--- src/rtl/lsu_pkg.sv ---
// Shared definitions for the load/store unit and the memory it talks to.
//   - RISC-V funct3 size/sign encodings
//   - FSM state and fault-code enums
//   - memory-map boundary constants (ROM below, RAM above LSU_RAM_SEL_BIT)
//   - funct3_legal(): which funct3 codes are valid for a load or a store
package lsu_pkg;

  // Highest legal address bit.  Everything above it must be zero.
  localparam int LSU_MAP_TOP_BIT = 10;
  // This address bit picks the region: 0 = ROM, 1 = RAM.
  localparam int LSU_RAM_SEL_BIT = 10;

  localparam logic [2:0] F3_B  = 3'b000;
  localparam logic [2:0] F3_H  = 3'b001;
  localparam logic [2:0] F3_W  = 3'b010;
  localparam logic [2:0] F3_BU = 3'b100;
  localparam logic [2:0] F3_HU = 3'b101;

  typedef enum logic [2:0] {
    ST_IDLE,
    ST_RD,
    ST_WR,
    ST_RESP,
    ST_FAULT
  } lsu_state_e;

  typedef enum logic [1:0] {
    FLT_NONE     = 2'd0,
    FLT_MISALIGN = 2'd1,
    FLT_FUNCT3   = 2'd2,
    FLT_REGION   = 2'd3
  } lsu_fault_e;

  // Stores have no unsigned variants, so they only accept B/H/W.
  function automatic logic funct3_legal(input logic write, input logic [2:0] f3);
    if (write) return f3 inside {F3_B, F3_H, F3_W};
    return f3 inside {F3_B, F3_H, F3_W, F3_BU, F3_HU};
  endfunction

endpackage

--- src/rtl/load_store_unit_if.sv ---
// Bus bundle for the load/store unit: the CPU request/response channel and
// the word-wide memory channel.
//   master : the load/store unit's view (takes requests, drives memory)
//   slave  : the environment's view (CPU issues requests, memory answers)
interface load_store_unit_if #(
  parameter int ADDR_W = 32,
  parameter int DATA_W = 32
);
  logic              req_valid;
  logic              req_ready;
  logic              req_write;
  logic [2:0]        req_funct3;
  logic [ADDR_W-1:0] req_addr;
  logic [DATA_W-1:0] req_wdata;

  logic              resp_valid;
  logic [DATA_W-1:0] resp_rdata;
  logic [1:0]        resp_fault;

  logic              mem_valid;
  logic              mem_ready;
  logic [ADDR_W-1:0] mem_address;
  logic              mem_read_write;
  logic [DATA_W-1:0] mem_wdata;
  logic [DATA_W-1:0] mem_rdata;

  modport master (
    input  req_valid, req_write, req_funct3, req_addr, req_wdata,
    input  mem_ready, mem_rdata,
    output req_ready, resp_valid, resp_rdata, resp_fault,
    output mem_valid, mem_address, mem_read_write, mem_wdata
  );

  modport slave (
    output req_valid, req_write, req_funct3, req_addr, req_wdata,
    output mem_ready, mem_rdata,
    input  req_ready, resp_valid, resp_rdata, resp_fault,
    input  mem_valid, mem_address, mem_read_write, mem_wdata
  );
endinterface

--- src/rtl/lsu_lane_align.sv ---
// Combinational byte-lane handling for the load/store unit.
//   i_addr_lo : byte offset within the word (addr[1:0])
//   i_funct3  : access size/sign
//   i_rword   : word read from memory
//   i_wdata   : right-aligned store data
//   o_load    : selected lane, sign/zero-extended to a full word
//   o_merge   : word to write back (store lane(s) spliced into i_rword;
//               full store data for a word store)
module lsu_lane_align
  import lsu_pkg::*;
#(
  parameter int DATA_W = 32
) (
  input  logic [1:0]        i_addr_lo,
  input  logic [2:0]        i_funct3,
  input  logic [DATA_W-1:0] i_rword,
  input  logic [DATA_W-1:0] i_wdata,
  output logic [DATA_W-1:0] o_load,
  output logic [DATA_W-1:0] o_merge
);
  logic [7:0]  w_byte;
  logic [15:0] w_half;

  // Little-endian: byte n sits at bits [8n+7:8n]; a halfword uses addr[1] only
  // because misaligned halves never reach this point.
  assign w_byte = i_rword[{i_addr_lo, 3'b000} +: 8];
  assign w_half = i_rword[{i_addr_lo[1], 4'b0000} +: 16];

  always_comb begin
    o_load = i_rword;
    case (i_funct3)
      F3_B:    o_load = {{(DATA_W-8){w_byte[7]}}, w_byte};
      F3_BU:   o_load = {{(DATA_W-8){1'b0}}, w_byte};
      F3_H:    o_load = {{(DATA_W-16){w_half[15]}}, w_half};
      F3_HU:   o_load = {{(DATA_W-16){1'b0}}, w_half};
      default: o_load = i_rword;
    endcase
  end

  always_comb begin
    o_merge = i_wdata;
    case (i_funct3)
      F3_B: begin
        o_merge = i_rword;
        o_merge[{i_addr_lo, 3'b000} +: 8] = i_wdata[7:0];
      end
      F3_H: begin
        o_merge = i_rword;
        o_merge[{i_addr_lo[1], 4'b0000} +: 16] = i_wdata[15:0];
      end
      default: o_merge = i_wdata;
    endcase
  end
endmodule

--- src/rtl/load_store_unit.sv ---
// CPU-side initiator for the word-wide instruction/data memory.
// Takes one load/store at a time, checks funct3/alignment/region, then issues
// word accesses.  Sub-word stores are read-modify-write; loads come back
// lane-extracted and extended.  All outputs are registered.
//   clk   : system clock
//   reset : synchronous, active-high; aborts any transaction at once
//   bus   : CPU request/response + memory channel (load_store_unit_if.master)
module load_store_unit
  import lsu_pkg::*;
#(
  parameter int ADDR_W      = 32,
  parameter int DATA_W      = 32,
  parameter int MAP_TOP_BIT = LSU_MAP_TOP_BIT
) (
  input logic               clk,
  input logic               reset,
  load_store_unit_if.master bus
);
  lsu_state_e        r_state;
  logic              r_write;
  logic [2:0]        r_funct3;
  logic [1:0]        r_addr_lo;
  logic [DATA_W-1:0] r_wdata;

  logic              r_req_ready;
  logic              r_resp_valid;
  logic [DATA_W-1:0] r_resp_rdata;
  logic [1:0]        r_resp_fault;
  logic              r_mem_valid;
  logic              r_mem_rw;
  logic [ADDR_W-1:0] r_mem_address;
  logic [DATA_W-1:0] r_mem_wdata;

  logic              w_accept;
  lsu_fault_e        w_fault;
  logic [DATA_W-1:0] w_load;
  logic [DATA_W-1:0] w_merge;

  assign w_accept = bus.req_valid & r_req_ready;

  // Fault priority: funct3 first, then alignment, then region.
  always_comb begin
    w_fault = FLT_NONE;
    if (!funct3_legal(bus.req_write, bus.req_funct3))
      w_fault = FLT_FUNCT3;
    else if ((bus.req_funct3[1:0] == 2'b01 && bus.req_addr[0]) ||
             (bus.req_funct3[1:0] == 2'b10 && bus.req_addr[1:0] != 2'b00))
      w_fault = FLT_MISALIGN;
    else if ((|bus.req_addr[ADDR_W-1:MAP_TOP_BIT+1]) ||
             (bus.req_write && !bus.req_addr[LSU_RAM_SEL_BIT]))
      w_fault = FLT_REGION;
  end

  // Works on the live mem_rdata, so the extracted load value and the merged
  // store word are both captured on the same edge that completes the read.
  lsu_lane_align #(.DATA_W(DATA_W)) u_align (
    .i_addr_lo (r_addr_lo),
    .i_funct3  (r_funct3),
    .i_rword   (bus.mem_rdata),
    .i_wdata   (r_wdata),
    .o_load    (w_load),
    .o_merge   (w_merge)
  );

  always_ff @(posedge clk) begin
    if (reset) begin
      r_state       <= ST_IDLE;
      r_write       <= 1'b0;
      r_funct3      <= '0;
      r_addr_lo     <= '0;
      r_wdata       <= '0;
      r_req_ready   <= 1'b1;
      r_resp_valid  <= 1'b0;
      r_resp_rdata  <= '0;
      r_resp_fault  <= '0;
      r_mem_valid   <= 1'b0;
      r_mem_rw      <= 1'b0;
      r_mem_address <= '0;
      r_mem_wdata   <= '0;
    end else begin
      r_resp_valid <= 1'b0;
      case (r_state)
        ST_IDLE: begin
          if (w_accept) begin
            r_write     <= bus.req_write;
            r_funct3    <= bus.req_funct3;
            r_addr_lo   <= bus.req_addr[1:0];
            r_wdata     <= bus.req_wdata;
            r_req_ready <= 1'b0;
            if (w_fault != FLT_NONE) begin
              r_state      <= ST_FAULT;
              r_resp_valid <= 1'b1;
              r_resp_fault <= w_fault;
              r_resp_rdata <= '0;
            end else begin
              r_mem_valid   <= 1'b1;
              r_mem_address <= {bus.req_addr[ADDR_W-1:2], 2'b00};
              if (bus.req_write && bus.req_funct3 == F3_W) begin
                // Full-word store needs no read.
                r_state     <= ST_WR;
                r_mem_rw    <= 1'b1;
                r_mem_wdata <= bus.req_wdata;
              end else begin
                r_state  <= ST_RD;
                r_mem_rw <= 1'b0;
              end
            end
          end
        end
        ST_RD: begin
          if (bus.mem_ready) begin
            if (r_write) begin
              r_state     <= ST_WR;
              r_mem_rw    <= 1'b1;
              r_mem_wdata <= w_merge;
            end else begin
              r_state      <= ST_RESP;
              r_mem_valid  <= 1'b0;
              r_resp_valid <= 1'b1;
              r_resp_fault <= FLT_NONE;
              r_resp_rdata <= w_load;
            end
          end
        end
        ST_WR: begin
          if (bus.mem_ready) begin
            r_state      <= ST_RESP;
            r_mem_valid  <= 1'b0;
            r_mem_rw     <= 1'b0;
            r_resp_valid <= 1'b1;
            r_resp_fault <= FLT_NONE;
            r_resp_rdata <= '0;
          end
        end
        ST_RESP, ST_FAULT: begin
          r_state     <= ST_IDLE;
          r_req_ready <= 1'b1;
        end
        default: begin
          r_state     <= ST_IDLE;
          r_req_ready <= 1'b1;
          r_mem_valid <= 1'b0;
        end
      endcase
    end
  end

  assign bus.req_ready      = r_req_ready;
  assign bus.resp_valid     = r_resp_valid;
  assign bus.resp_rdata     = r_resp_rdata;
  assign bus.resp_fault     = r_resp_fault;
  assign bus.mem_valid      = r_mem_valid;
  assign bus.mem_read_write = r_mem_rw;
  assign bus.mem_address    = r_mem_address;
  assign bus.mem_wdata      = r_mem_wdata;
endmodule

--- src/flat_wrapper.sv ---
// flat-port wrapper written by rule: the top's interface ports become plain ports
module load_store_unit_flat import lsu_pkg::*;
#(
  parameter int ADDR_W      = 32,
  parameter int DATA_W      = 32,
  parameter int MAP_TOP_BIT = LSU_MAP_TOP_BIT
)
  (clk, reset, bus_req_valid, bus_req_write, bus_req_funct3, bus_req_addr, bus_req_wdata, bus_mem_ready, bus_mem_rdata, bus_req_ready, bus_resp_valid, bus_resp_rdata, bus_resp_fault, bus_mem_valid, bus_mem_address, bus_mem_read_write, bus_mem_wdata);
  load_store_unit_if #(.ADDR_W(ADDR_W), .DATA_W(DATA_W)) bus_i ();
  input logic clk;
  input logic reset;
  input wire logic [$bits(bus_i.req_valid)-1:0] bus_req_valid;
  input wire logic [$bits(bus_i.req_write)-1:0] bus_req_write;
  input wire logic [$bits(bus_i.req_funct3)-1:0] bus_req_funct3;
  input wire logic [$bits(bus_i.req_addr)-1:0] bus_req_addr;
  input wire logic [$bits(bus_i.req_wdata)-1:0] bus_req_wdata;
  input wire logic [$bits(bus_i.mem_ready)-1:0] bus_mem_ready;
  input wire logic [$bits(bus_i.mem_rdata)-1:0] bus_mem_rdata;
  output wire logic [$bits(bus_i.req_ready)-1:0] bus_req_ready;
  output wire logic [$bits(bus_i.resp_valid)-1:0] bus_resp_valid;
  output wire logic [$bits(bus_i.resp_rdata)-1:0] bus_resp_rdata;
  output wire logic [$bits(bus_i.resp_fault)-1:0] bus_resp_fault;
  output wire logic [$bits(bus_i.mem_valid)-1:0] bus_mem_valid;
  output wire logic [$bits(bus_i.mem_address)-1:0] bus_mem_address;
  output wire logic [$bits(bus_i.mem_read_write)-1:0] bus_mem_read_write;
  output wire logic [$bits(bus_i.mem_wdata)-1:0] bus_mem_wdata;
  assign bus_i.req_valid = bus_req_valid;
  assign bus_i.req_write = bus_req_write;
  assign bus_i.req_funct3 = bus_req_funct3;
  assign bus_i.req_addr = bus_req_addr;
  assign bus_i.req_wdata = bus_req_wdata;
  assign bus_i.mem_ready = bus_mem_ready;
  assign bus_i.mem_rdata = bus_mem_rdata;
  assign bus_req_ready = bus_i.req_ready;
  assign bus_resp_valid = bus_i.resp_valid;
  assign bus_resp_rdata = bus_i.resp_rdata;
  assign bus_resp_fault = bus_i.resp_fault;
  assign bus_mem_valid = bus_i.mem_valid;
  assign bus_mem_address = bus_i.mem_address;
  assign bus_mem_read_write = bus_i.mem_read_write;
  assign bus_mem_wdata = bus_i.mem_wdata;
  load_store_unit #(.ADDR_W(ADDR_W), .DATA_W(DATA_W), .MAP_TOP_BIT(MAP_TOP_BIT)) u_core (.clk(clk), .reset(reset), .bus(bus_i));
endmodule
--- config.mk ---
export PLATFORM = ihp-sg13g2
export DESIGN_NAME = load_store_unit_flat
export DESIGN_NICKNAME = d
export VERILOG_FILES = /design/src/rtl/lsu_pkg.sv /design/src/rtl/load_store_unit_if.sv /design/src/rtl/lsu_lane_align.sv /design/src/rtl/load_store_unit.sv /design/src/flat_wrapper.sv
export SDC_FILE = /design/constraint.sdc
export NUM_CORES = 1
export LEC_CHECK = 0
export ABC_AREA = 1
export BUFFER_PORTS_ARGS = -buffer_cell sg13g2_buf_2
export CAP_MARGIN = 30
export CORE_AREA = 35 35 160 286
export DETAILED_ROUTE_END_ITERATION = 8
export DIE_AREA = 0 0 195 321
export GPL_TIMING_DRIVEN = 0
export PLACE_DENSITY = 0.78
export SYNTH_ARGS = -nofsm -noshare
export SYNTH_HDL_FRONTEND = slang
export SYNTH_SLANG_ARGS = --single-unit
--- constraint.sdc ---
create_clock -name clk -period 1.2 [get_ports clk]
set_clock_uncertainty 0.05 [all_clocks]
set_input_delay 0.06 -clock clk [delete_from_list [all_inputs] [get_ports clk]]
set_output_delay 0.06 -clock clk [all_outputs]
set_load 0.02 [all_outputs]
==> flow_metrics.env, run 1 <==
export IMPL_drt_iter0_markers=862
export IMPL_routed_wl_um=52600
export IMPL_start_kind="flop"
export IMPL_crit_fanout=8
export IMPL_hold_worst_slack_ns=0.0246
export IMPL_synth_largest_area_cell="dfrbpq_1"
export IMPL_clk_transition_reported_paths_ns=0.02
export IMPL_failed_checks="max-fanout violations, negative setup slack"
export IMPL_multi_input_area_um2=7310
export IMPL_wl_per_cell_um=31.5
export IMPL_first_pass_iters=5
export IMPL_cap_viol_max_count=0
export IMPL_seq_area_um2=6920
export IMPL_dp_worst_setup_slack_ns=-1.06
export IMPL_netlist_area_um2=15500
export IMPL_antennaDiodeCount=0
export IMPL_die_y_um=321
export IMPL_rows=65
export IMPL_worst_pin_slew_ns=0.292
export IMPL_critPathKind="flop to flop"
export IMPL_fin_ws_ns=-0.363
export IMPL_grt_max_degree=17
export IMPL_outcome="finished, violations left"
export IMPL_yosysTopAreaCellShare_pct=44.6
export IMPL_core_um2=30700
export IMPL_clockBufferDepth=3
export IMPL_io_buffer_count=202
export IMPL_cts_tree="done"
export IMPL_die_w_um=195
export IMPL_final_hold_viol_count=0
export IMPL_leakage_nw=665
export IMPL_final_common_cell="buf_2"
export IMPL_io_pins=206
export IMPL_holdBufCountCts=56
export IMPL_arrival_ns=1.76
export IMPL_r2r_setup_slack_ns=-0.36
export IMPL_syn_inst=1061
export IMPL_setup_violations=136
export IMPL_hold_path_class="input pin to flop"
export IMPL_ir_drop_v=0.0163
export IMPL_drc=0
export IMPL_gp_congestion=0.559
export IMPL_clock_latency_ns=0.37
export IMPL_postRouteAntennaNets=0
export IMPL_num_vias=10002
export IMPL_layout_common_cells="buf_2 (236), o21ai_1 (141), tiehi (141), nand2_1 (139), dfrbpq_1 (136)"
export IMPL_ys_ff_latch=141
export IMPL_yosys_warnings=1
export IMPL_dieArea_um2=62600
export IMPL_layout_drive_gt1_share_pct=35.2
export IMPL_grt_pass1_wl_um=73500
export IMPL_slew_limit_headroom_pct=88.3
export IMPL_vias_per_cell=5.99
export IMPL_numCtsBuffers=49
export IMPL_syn_avg_cell_area_um2=14.6
export IMPL_cts_root_buffer="buf_8"
export IMPL_cp_end_kind="flop"
export IMPL_rsz0062_at_grt="yes"
export IMPL_ctsHtreeMaxLevel=5
export IMPL_area_delta_synth_final_pct=55.4
export IMPL_seq_area_frac_synth_pct=44.6
export IMPL_initial_core_util_pct=50.6
export IMPL_synth_area_leaders="dfrbpq_1 (45%), o21ai_1 (8.3%), nand2_1 (7.2%), a21oi_1 (5.6%), nor2_1 (4.2%)"
export IMPL_grt_pass1_vias=9484
export IMPL_gr_total_overflow=0
export IMPL_drv_fanout=1
export IMPL_nets=1763
export IMPL_fmax_mhz=640
export IMPL_fill_cells=1195
export IMPL_utilization_pct=78.6
export IMPL_fin_crit_ns=1.56
export IMPL_yosysUniqueCellTypes=34
export IMPL_track_usage_pct=10.5
export IMPL_slew_viol_final=0
export IMPL_period_share_pct=130
export IMPL_n_tap_cell=0
export IMPL_hpwlAfterDp_um=38500
export IMPL_antenna_found_initial=0
export IMPL_worstPathRequired_ns=1.40
export IMPL_clock_sinks=141
export IMPL_power_density_nw_per_um2=1080
==> sequential cells by signal (all words and copies together) (netlist names), 2 cells and up <==
signal                  count
u_core.r_wdata             32
u_core.r_addr_lo            2
u_core.r_state              3
u_core.bus.mem_address     30
u_core.r_funct3             3
u_core.bus.resp_fault       2
u_core.bus.resp_rdata      32
u_core.bus.mem_wdata       32
==> metrics by stage <==
stage               total power, mW  area, um2  TNS, ns  instances
finish                         26.0      24100   -34.95       1671
global route                   27.1      24100   -44.29       1671
CTS                            24.5      23300   -14.95       1652
detailed placement             16.1      18900   -77.22       1475
global placement               15.6      18400   -20.33       1404
floorplan                      13.4      16500  -0.0174       1202
==> report_power, final <==
group / total, mW / switching (mW) / internal, mW
Clock: 5.83 / 1.84 / 3.99
Combinational: 11.7 / 5.85 / 5.86
Sequential: 8.48 / 0.494 / 7.98
==> worst max-delay path, stage by stage (launching register included) <==
cell and delay, ns:
dfrbpq_2 0.20, inv_4 0.04, nand3_1 0.12, buf_4 0.13, inv_4 0.03, and2_2 0.12
nor2_2 0.05, nor3_2 0.12, nand2_2 0.11, buf_16 0.12, buf_8 0.08, buf_16 0.07
buf_16 0.08, nand2b_2 0.03, nand2_2 0.05, nor2_2 0.06
==> worst paths after layout <==
kind                                             end  cells past startpoint                                     from
max            u_core.bus.mem_wdata[22]$_SDFFE_PP0P_                     15           u_core.r_state[1]$_SDFFE_PP0P_
min                   u_core.r_state[2]$_SDFFE_PP0P_                      6                            bus_req_valid
max reg2reg    u_core.bus.mem_wdata[22]$_SDFFE_PP0P_                     15           u_core.r_state[1]$_SDFFE_PP0P_
min reg2reg  u_core.bus.mem_address[20]$_SDFFE_PP0P_                      1  u_core.bus.mem_address[20]$_SDFFE_PP0P_
==> timing repair <==
action | in CTS | in global routing
setup endpoints to repair | 132 | 136
pin swaps | 45 | 51
setup buffers | 65 | 44
gates cloned | 0 | 0
gates resized for setup | 210 | 86
endpoints found under the hold margin | 84 | 1
==> synthesized netlist by cell type <==
| cell | instances |
|---|---|
| nor2_1 | 89 |
| a22oi_1 | 37 |
| a21oi_1 | 96 |
| nor3_1 | 8 |
| dfrbpq_1 | 141 |
| nor2b_2 | 10 |
| nand2b_1 | 17 |
| nand3b_1 | 2 |
| nor2_2 | 46 |
| buf_4 | 10 |
| nor3_2 | 33 |
| tielo | 1 |
| and3_1 | 21 |
| inv_1 | 75 |
| nand3_1 | 25 |
| inv_4 | 1 |
| inv_8 | 1 |
| nor2b_1 | 31 |
| nand2_2 | 22 |
| nand2b_2 | 3 |
| nand4_1 | 10 |
| a21oi_2 | 5 |
| buf_8 | 10 |
| tiehi | 1 |
| inv_2 | 10 |
| inv_16 | 1 |
| nand2_1 | 154 |
| o21ai_1 | 141 |
| buf_2 | 19 |
| and2_1 | 1 |
| buf_16 | 5 |
| buf_1 | 32 |
| xnor2_1 | 1 |
| a21o_1 | 2 |
==> layer usage <==
layer,vias up,track usage (%),wire length (um)
Metal1,4698,-,-
Metal2,4584,27.2,25200
Metal3,707,14.9,20800
Metal4,13,1.54,6560
Metal5,-,0,60
==> kinds of logic (layout without fill, tap and decap cells) <==
group | after synthesis | count (layout) | synth area share [%]
other | 2 | 143 | 0.0936
AOI/OAI and AO/OA | 281 | 281 | 17.1
buffers and inverters | 164 | 633 | 10.0
xor gates and xnor gates | 1 | 1 | 0.0936
and+or+nand+nor | 472 | 472 | 28.1
DFF | 141 | 141 | 44.6
==> cell type report <==
type                       count  area share, %
sequential                   141           28.7
multi-input combinational    754           30.3
tie                          143           4.31
timing repair buffer         407           21.7
buffer                        75           5.94
inverter                      88           2.43
clock inverter                13          0.294
clock buffer                  50           6.27
Note: power is estimated with default switching activity, not from simulation.
==> run 2: changes to the inputs <==
Settings changed: MAX_ROUTING_LAYER set to Metal4.
==> flow_metrics.env, run 2 (same netlist as run 1, synthesis figures left out) <==
export IMPL_clk_transition_reported_paths_ns=0.03
export IMPL_drt_metal2_wl_um=25100
export IMPL_arrival_ns=1.74
export IMPL_grt_pass1_vias=9528
export IMPL_clock_latency_ns=0.37
export IMPL_hold_path_class="input pin to flop"
export IMPL_num_vias=10064
export IMPL_final_hold_viol_count=0
export IMPL_hold_depth=3
export IMPL_metal4WireLength_um=6690
export IMPL_final_common_cell="buf_2"
export IMPL_critPathKind="flop to flop"
export IMPL_leakage_nw=661
export IMPL_pwr_share_clk_pct=22.4
export IMPL_rsz0062_at_grt="yes"
export IMPL_combPwrFrac_pct=45.1
export IMPL_r2r_setup_slack_ns=-0.36
export IMPL_cts_root_buffer="buf_8"
export IMPL_drv_fanout=1
export IMPL_worstReg2RegEnd="u_core.r_wdata[19]$_SDFFE_PP0P_"
export IMPL_rows=65
export IMPL_drt_iter0_markers=943
export IMPL_p_int_mw=17.8
export IMPL_setup_violations=137
export IMPL_grt_max_degree=17
export IMPL_gp_congestion=0.702
export IMPL_period_share_pct=130
export IMPL_slew_viol_final=0
export IMPL_fin_crit_ns=1.56
export IMPL_fin_setup_tns_ns=-34.79
export IMPL_n_tap_cell=0
export IMPL_track_usage_pct=14.6
export IMPL_area_delta_synth_final_pct=55.5
export IMPL_p_seq_share_pct=32.5
export IMPL_antennaDiodeCount=0
export IMPL_dieArea_um2=62600
export IMPL_clock_sinks=141
export IMPL_fin_ws_ns=-0.355
export IMPL_layout_drive_gt1_share_pct=35.0
export IMPL_power_density_nw_per_um2=1080
export IMPL_fmax_mhz=643
export IMPL_drc=0
export IMPL_worst_pin_slew_ns=0.295
export IMPL_numCtsBuffers=49
export IMPL_worstPathRequired_ns=1.39
export IMPL_grt_pass1_wl_um=73700
export IMPL_outcome="finished, violations left"
export IMPL_routed_wl_um=52900
export IMPL_io_pins=206
export IMPL_layout_common_cells="buf_2 (235), o21ai_1 (141), tiehi (141), nand2_1 (138), dfrbpq_1 (136)"
export IMPL_gr_total_overflow=0
export IMPL_cp_end_kind="flop"
export IMPL_antenna_found_initial=0
export IMPL_cts_tree="done"
export IMPL_hold_worst_slack_ns=0.0279
export IMPL_die_y_um=321
export IMPL_failed_checks="max-fanout violations, negative setup slack"
export IMPL_fill_cells=1202
export IMPL_r2r_start="u_core.r_state[1]$_SDFFE_PP0P_"
export IMPL_nets=1771
export IMPL_reg2reg_depth=14
export IMPL_vias_per_cell=5.99
export IMPL_hpwlAfterDp_um=38500
export IMPL_ir_drop_v=0.0194
export IMPL_dp_worst_setup_slack_ns=-1.06
export IMPL_start_kind="flop"
export IMPL_hold_path_end="u_core.bus.resp_rdata[3]$_SDFFE_PP0P_"
export IMPL_die_w_um=195
export IMPL_min_from="reset"
export IMPL_clockBufferDepth=3
export IMPL_crit_fanout=8
export IMPL_wl_per_cell_um=31.5
export IMPL_switching_power_mw=8.21
export IMPL_ctsHtreeMaxLevel=5
export IMPL_io_buffer_count=202
export IMPL_slew_limit_headroom_pct=88.2
export IMPL_routed_top_layer="Metal4"
export IMPL_p_sw_share_pct=31.5
export IMPL_first_pass_iters=5
export IMPL_metal3WireLength_um=21100
export IMPL_initial_core_util_pct=50.6
export IMPL_cap_viol_max_count=0
export IMPL_postRouteAntennaNets=0
export IMPL_core_um2=30700
## run 2: cell count changes in the layout (fill, tap and decap cells not counted), sizes merged
cell / before / now
buf: 476 / 484
## run 2: cell type report
cell class	instances	area [um2]	area share (%)
plain buffers	74	1380	5.74
flip-flops and latches	141	6920	28.7
multi-input cells	754	7310	30.3
repair buffers	416	5290	21.9
clock buffers	50	1510	6.27
inverters	88	582	2.42
clock inverters	13	70.8	0.294
tie cells	143	1040	4.31
## run 2: through the flow
step | total power, mW | instances | utilization, % | cell area, um2
2_1_floorplan | 13.4 | 1202 | - | 16500
3_3_place_gp | 15.6 | 1404 | 59.9 | 18400
3_5_place_dp | 16.1 | 1475 | 61.6 | 18900
6_report | 26.0 | 1679 | 78.6 | 24100
4_1_cts | 24.5 | 1652 | 75.9 | 23300
5_1_grt | 27.1 | 1679 | 78.6 | 24100
## run 2: worst max path at each step
stage | start | endpoint | slack [ns] | depth (start not counted)
floorplan | u_core.r_state[1]$_SDFFE_PP0P_ | u_core.bus.mem_wdata[18]$_SDFFE_PP0P_ | -0.003 | 14
global placement | u_core.r_state[0]$_SDFFE_PP0P_ | u_core.bus.resp_fault[0]$_SDFFE_PP0P_ | -0.25 | 12
detailed placement | u_core.r_state[0]$_SDFFE_PP0P_ | u_core.bus.resp_rdata[2]$_SDFFE_PP0P_ | -1.06 | 14
CTS | u_core.r_state[0]$_SDFFE_PP0P_ | u_core.bus.mem_wdata[23]$_SDFFE_PP0P_ | -0.24 | 14
global route | u_core.r_state[1]$_SDFFE_PP0P_ | u_core.bus.mem_wdata[22]$_SDFFE_PP0P_ | -0.43 | 13
finish | u_core.r_state[1]$_SDFFE_PP0P_ | u_core.r_wdata[19]$_SDFFE_PP0P_ | -0.36 | 14
## run 2: layer usage
layer | track usage (%) | up-vias
Metal2 | 27.1 | 4618
Metal3 | 14.9 | 725
Metal5 | - | -
Metal1 | - | 4721
Metal4 | 1.64 | 0
## run 2: what timing repair did
action | in CTS | in global routing
resized for setup | 210 | 85
hold buffers | 56 | 0
endpoints found under the setup margin | 132 | 136
setup buffers | 65 | 43
pin swaps | 45 | 39
endpoints found under the hold margin | 84 | 0
## run 2: worst max-delay path: stages (launching register included)
cell	delay [ns]
dfrbpq_2	0.20
inv_4	0.03
nand3_1	0.12
buf_4	0.13
buf_1	0.09
nor2_2	0.09
buf_1	0.09
buf_2	0.09
buf_8	0.08
buf_16	0.07
buf_16	0.07
buf_16	0.07
buf_16	0.07
o21ai_1	0.07
a21oi_1	0.09
## run 2: power by group through the flow
stage | sequential [mW] | clock, mW | combinational [mW]
floorplan | 8.76 | 0 | 4.68
global placement | 8.45 | 0 | 7.14
detailed placement | 8.47 | 0 | 7.65
CTS | 8.43 | 5.82 | 10.3
global route | 8.54 | 6.09 | 12.5
finish | 8.47 | 5.82 | 11.8
==> run 3: changes to the inputs <==
Settings changed: RECOVER_POWER set to 100.
==> flow_metrics.env, run 3 (same netlist as run 1, synthesis figures left out) <==
export IMPL_die_y_um=321
export IMPL_die_w_um=195
export IMPL_wl_per_cell_um=31.5
export IMPL_antenna_found_initial=0
export IMPL_vias_per_cell=6.03
export IMPL_fmax_mhz=649
export IMPL_utilization_pct=78.0
export IMPL_final_hold_viol_count=0
export IMPL_crit_fanout=8
export IMPL_start_kind="flop"
export IMPL_io_buffer_count=202
export IMPL_routed_wl_um=52800
export IMPL_cap_viol_max_count=0
export IMPL_rsz0062_at_grt="yes"
export IMPL_first_pass_iters=5
export IMPL_clk_transition_reported_paths_ns=0.03
export IMPL_grt_max_degree=17
export IMPL_hold_path_end="u_core.bus.resp_rdata[22]$_SDFFE_PP0P_"
export IMPL_layoutNonFillerInstCount=1679
export IMPL_arrival_ns=1.73
export IMPL_n_tap_cell=0
export IMPL_leakage_nw=656
export IMPL_outcome="finished, violations left"
export IMPL_dp_worst_setup_slack_ns=-1.06
export IMPL_clockBufferDepth=3
export IMPL_drc=0
export IMPL_grt_pass1_wl_um=73700
export IMPL_track_usage_pct=14.6
export IMPL_hold_path_class="input pin to flop"
export IMPL_drt_iter0_markers=870
export IMPL_r2r_start="u_core.r_state[1]$_SDFFE_PP0P_"
export IMPL_multi_input_area_um2=7310
export IMPL_combPwrFrac_pct=44.8
export IMPL_rows=65
export IMPL_period_share_pct=128
export IMPL_slew_viol_final=0
export IMPL_layout_common_cells="buf_1 (205), o21ai_1 (141), tiehi (141), nand2_1 (138), dfrbpq_1 (136)"
export IMPL_gp_congestion=0.702
export IMPL_worstReg2RegEnd="u_core.r_wdata[19]$_SDFFE_PP0P_"
export IMPL_r2r_setup_slack_ns=-0.34
export IMPL_slew_limit_headroom_pct=89.1
export IMPL_fill_cells=1261
export IMPL_switching_power_mw=8.21
export IMPL_num_vias=10127
export IMPL_cts_tree="done"
export IMPL_p_int_mw=17.7
export IMPL_ir_drop_v=0.0182
export IMPL_final_cell_area_um2=23900
export IMPL_antennaDiodeCount=0
export IMPL_drt_metal2_wl_um=25500
export IMPL_final_common_cell="buf_1"
export IMPL_numCtsBuffers=49
export IMPL_gr_total_overflow=0
export IMPL_reg2reg_depth=14
export IMPL_setup_violations=136
export IMPL_hpwlAfterDp_um=38500
export IMPL_grt_pass1_vias=9528
export IMPL_area_delta_synth_final_pct=54.3
export IMPL_cp_end_kind="flop"
export IMPL_layout_drive_gt1_share_pct=29.0
export IMPL_metal3WireLength_um=21100
export IMPL_clock_sinks=141
export IMPL_min_from="bus_mem_rdata[22]"
export IMPL_p_sw_share_pct=31.7
export IMPL_place_inst=1475
export IMPL_cts_root_buffer="buf_8"
export IMPL_fin_crit_ns=1.54
export IMPL_clock_latency_ns=0.37
export IMPL_pwr_share_clk_pct=22.5
export IMPL_p_seq_share_pct=32.7
export IMPL_ctsHtreeMaxLevel=5
export IMPL_initial_core_util_pct=50.6
export IMPL_dieArea_um2=62600
export IMPL_worstPathRequired_ns=1.39
export IMPL_core_um2=30700
export IMPL_placed_area_um2=18900
export IMPL_postRouteAntennaNets=0
export IMPL_io_pins=206
export IMPL_power_density_nw_per_um2=1080
export IMPL_drv_fanout=1
export IMPL_seq_area_um2=6920
export IMPL_failed_checks="max-fanout violations, negative setup slack"
export IMPL_critPathKind="flop to flop"
export IMPL_worst_pin_slew_ns=0.273
export IMPL_hold_depth=6
export IMPL_metal4WireLength_um=6310
export IMPL_nets=1771
export IMPL_fin_ws_ns=-0.341
-- run 3: changes by cell type in the layout (fill, tap and decap cells not counted) --
cell / previous run / this run
buf_1: 105 / 205
buf_2: 235 / 135
-- run 3: power groups by stage --
stage,clock network [mW],registers [mW],logic [mW]
6_report,5.83,8.47,11.6
5_1_grt,6.09,8.53,12.3
4_1_cts,5.82,8.43,10.3
3_5_place_dp,0,8.47,7.65
3_3_place_gp,0,8.45,7.14
2_1_floorplan,0,8.76,4.68
-- run 3: through the flow --
step | hold slack [ns] | TNS, ns | total power [mW]
final | 0.0345 | -33.97 | 25.9
after global routing | 0.0372 | -43.97 | 26.9
after CTS | -0.0214 | -14.95 | 24.5
after detailed placement | 0.184 | -77.22 | 16.1
after global placement | 0.185 | -20.33 | 15.6
after floorplan | 0.103 | -0.0174 | 13.4
-- run 3: cell type report --
type / count / area share (%)
multi-input combinational: 754 / 30.6
inverter: 88 / 2.43
sequential: 141 / 28.9
tie: 143 / 4.34
clock buffer: 50 / 6.32
timing repair buffer: 416 / 21.4
buffer: 74 / 5.79
clock inverter: 13 / 0.296
-- run 3: how the worst max path moves through the flow --
| stage | startpoint | slack, ns | endpoint | cells past startpoint |
|---|---|---|---|---|
| after CTS | u_core.r_state[0]$_SDFFE_PP0P_ | -0.24 | u_core.bus.mem_wdata[23]$_SDFFE_PP0P_ | 14 |
| final | u_core.r_state[1]$_SDFFE_PP0P_ | -0.34 | u_core.r_wdata[19]$_SDFFE_PP0P_ | 14 |
| after detailed placement | u_core.r_state[0]$_SDFFE_PP0P_ | -1.06 | u_core.bus.resp_rdata[2]$_SDFFE_PP0P_ | 14 |
| after floorplan | u_core.r_state[1]$_SDFFE_PP0P_ | -0.003 | u_core.bus.mem_wdata[18]$_SDFFE_PP0P_ | 14 |
| after global placement | u_core.r_state[0]$_SDFFE_PP0P_ | -0.25 | u_core.bus.resp_fault[0]$_SDFFE_PP0P_ | 12 |
| after global routing | u_core.r_state[1]$_SDFFE_PP0P_ | -0.43 | u_core.bus.mem_wdata[22]$_SDFFE_PP0P_ | 13 |
-- run 3: worst max-delay path: stages, from the launching register on --
cell      delay, ns
dfrbpq_2       0.20
inv_4          0.03
nand3_1        0.12
buf_4          0.13
buf_1          0.09
nor2_2         0.09
buf_1          0.08
buf_2          0.09
buf_8          0.08
buf_16         0.07
buf_16         0.07
buf_16         0.07
buf_16         0.07
o21ai_1        0.07
a21oi_1        0.09
-- run 3: layer usage --
metal,track usage (%),part of all wire [%],up-vias
Metal5,-,0,-
Metal4,1.64,12,0
Metal3,14.9,40,727
Metal2,27.1,48,4680
Metal1,-,-,4720
-- run 3: timing repair --
item                                    in CTS  in global routing
endpoints found under the setup margin     132                136
hold buffers                                56                  0
endpoints found under the hold margin       84                  0
pin swaps                                   45                 39
resized for setup                          210                 85
setup buffers                               65                 43
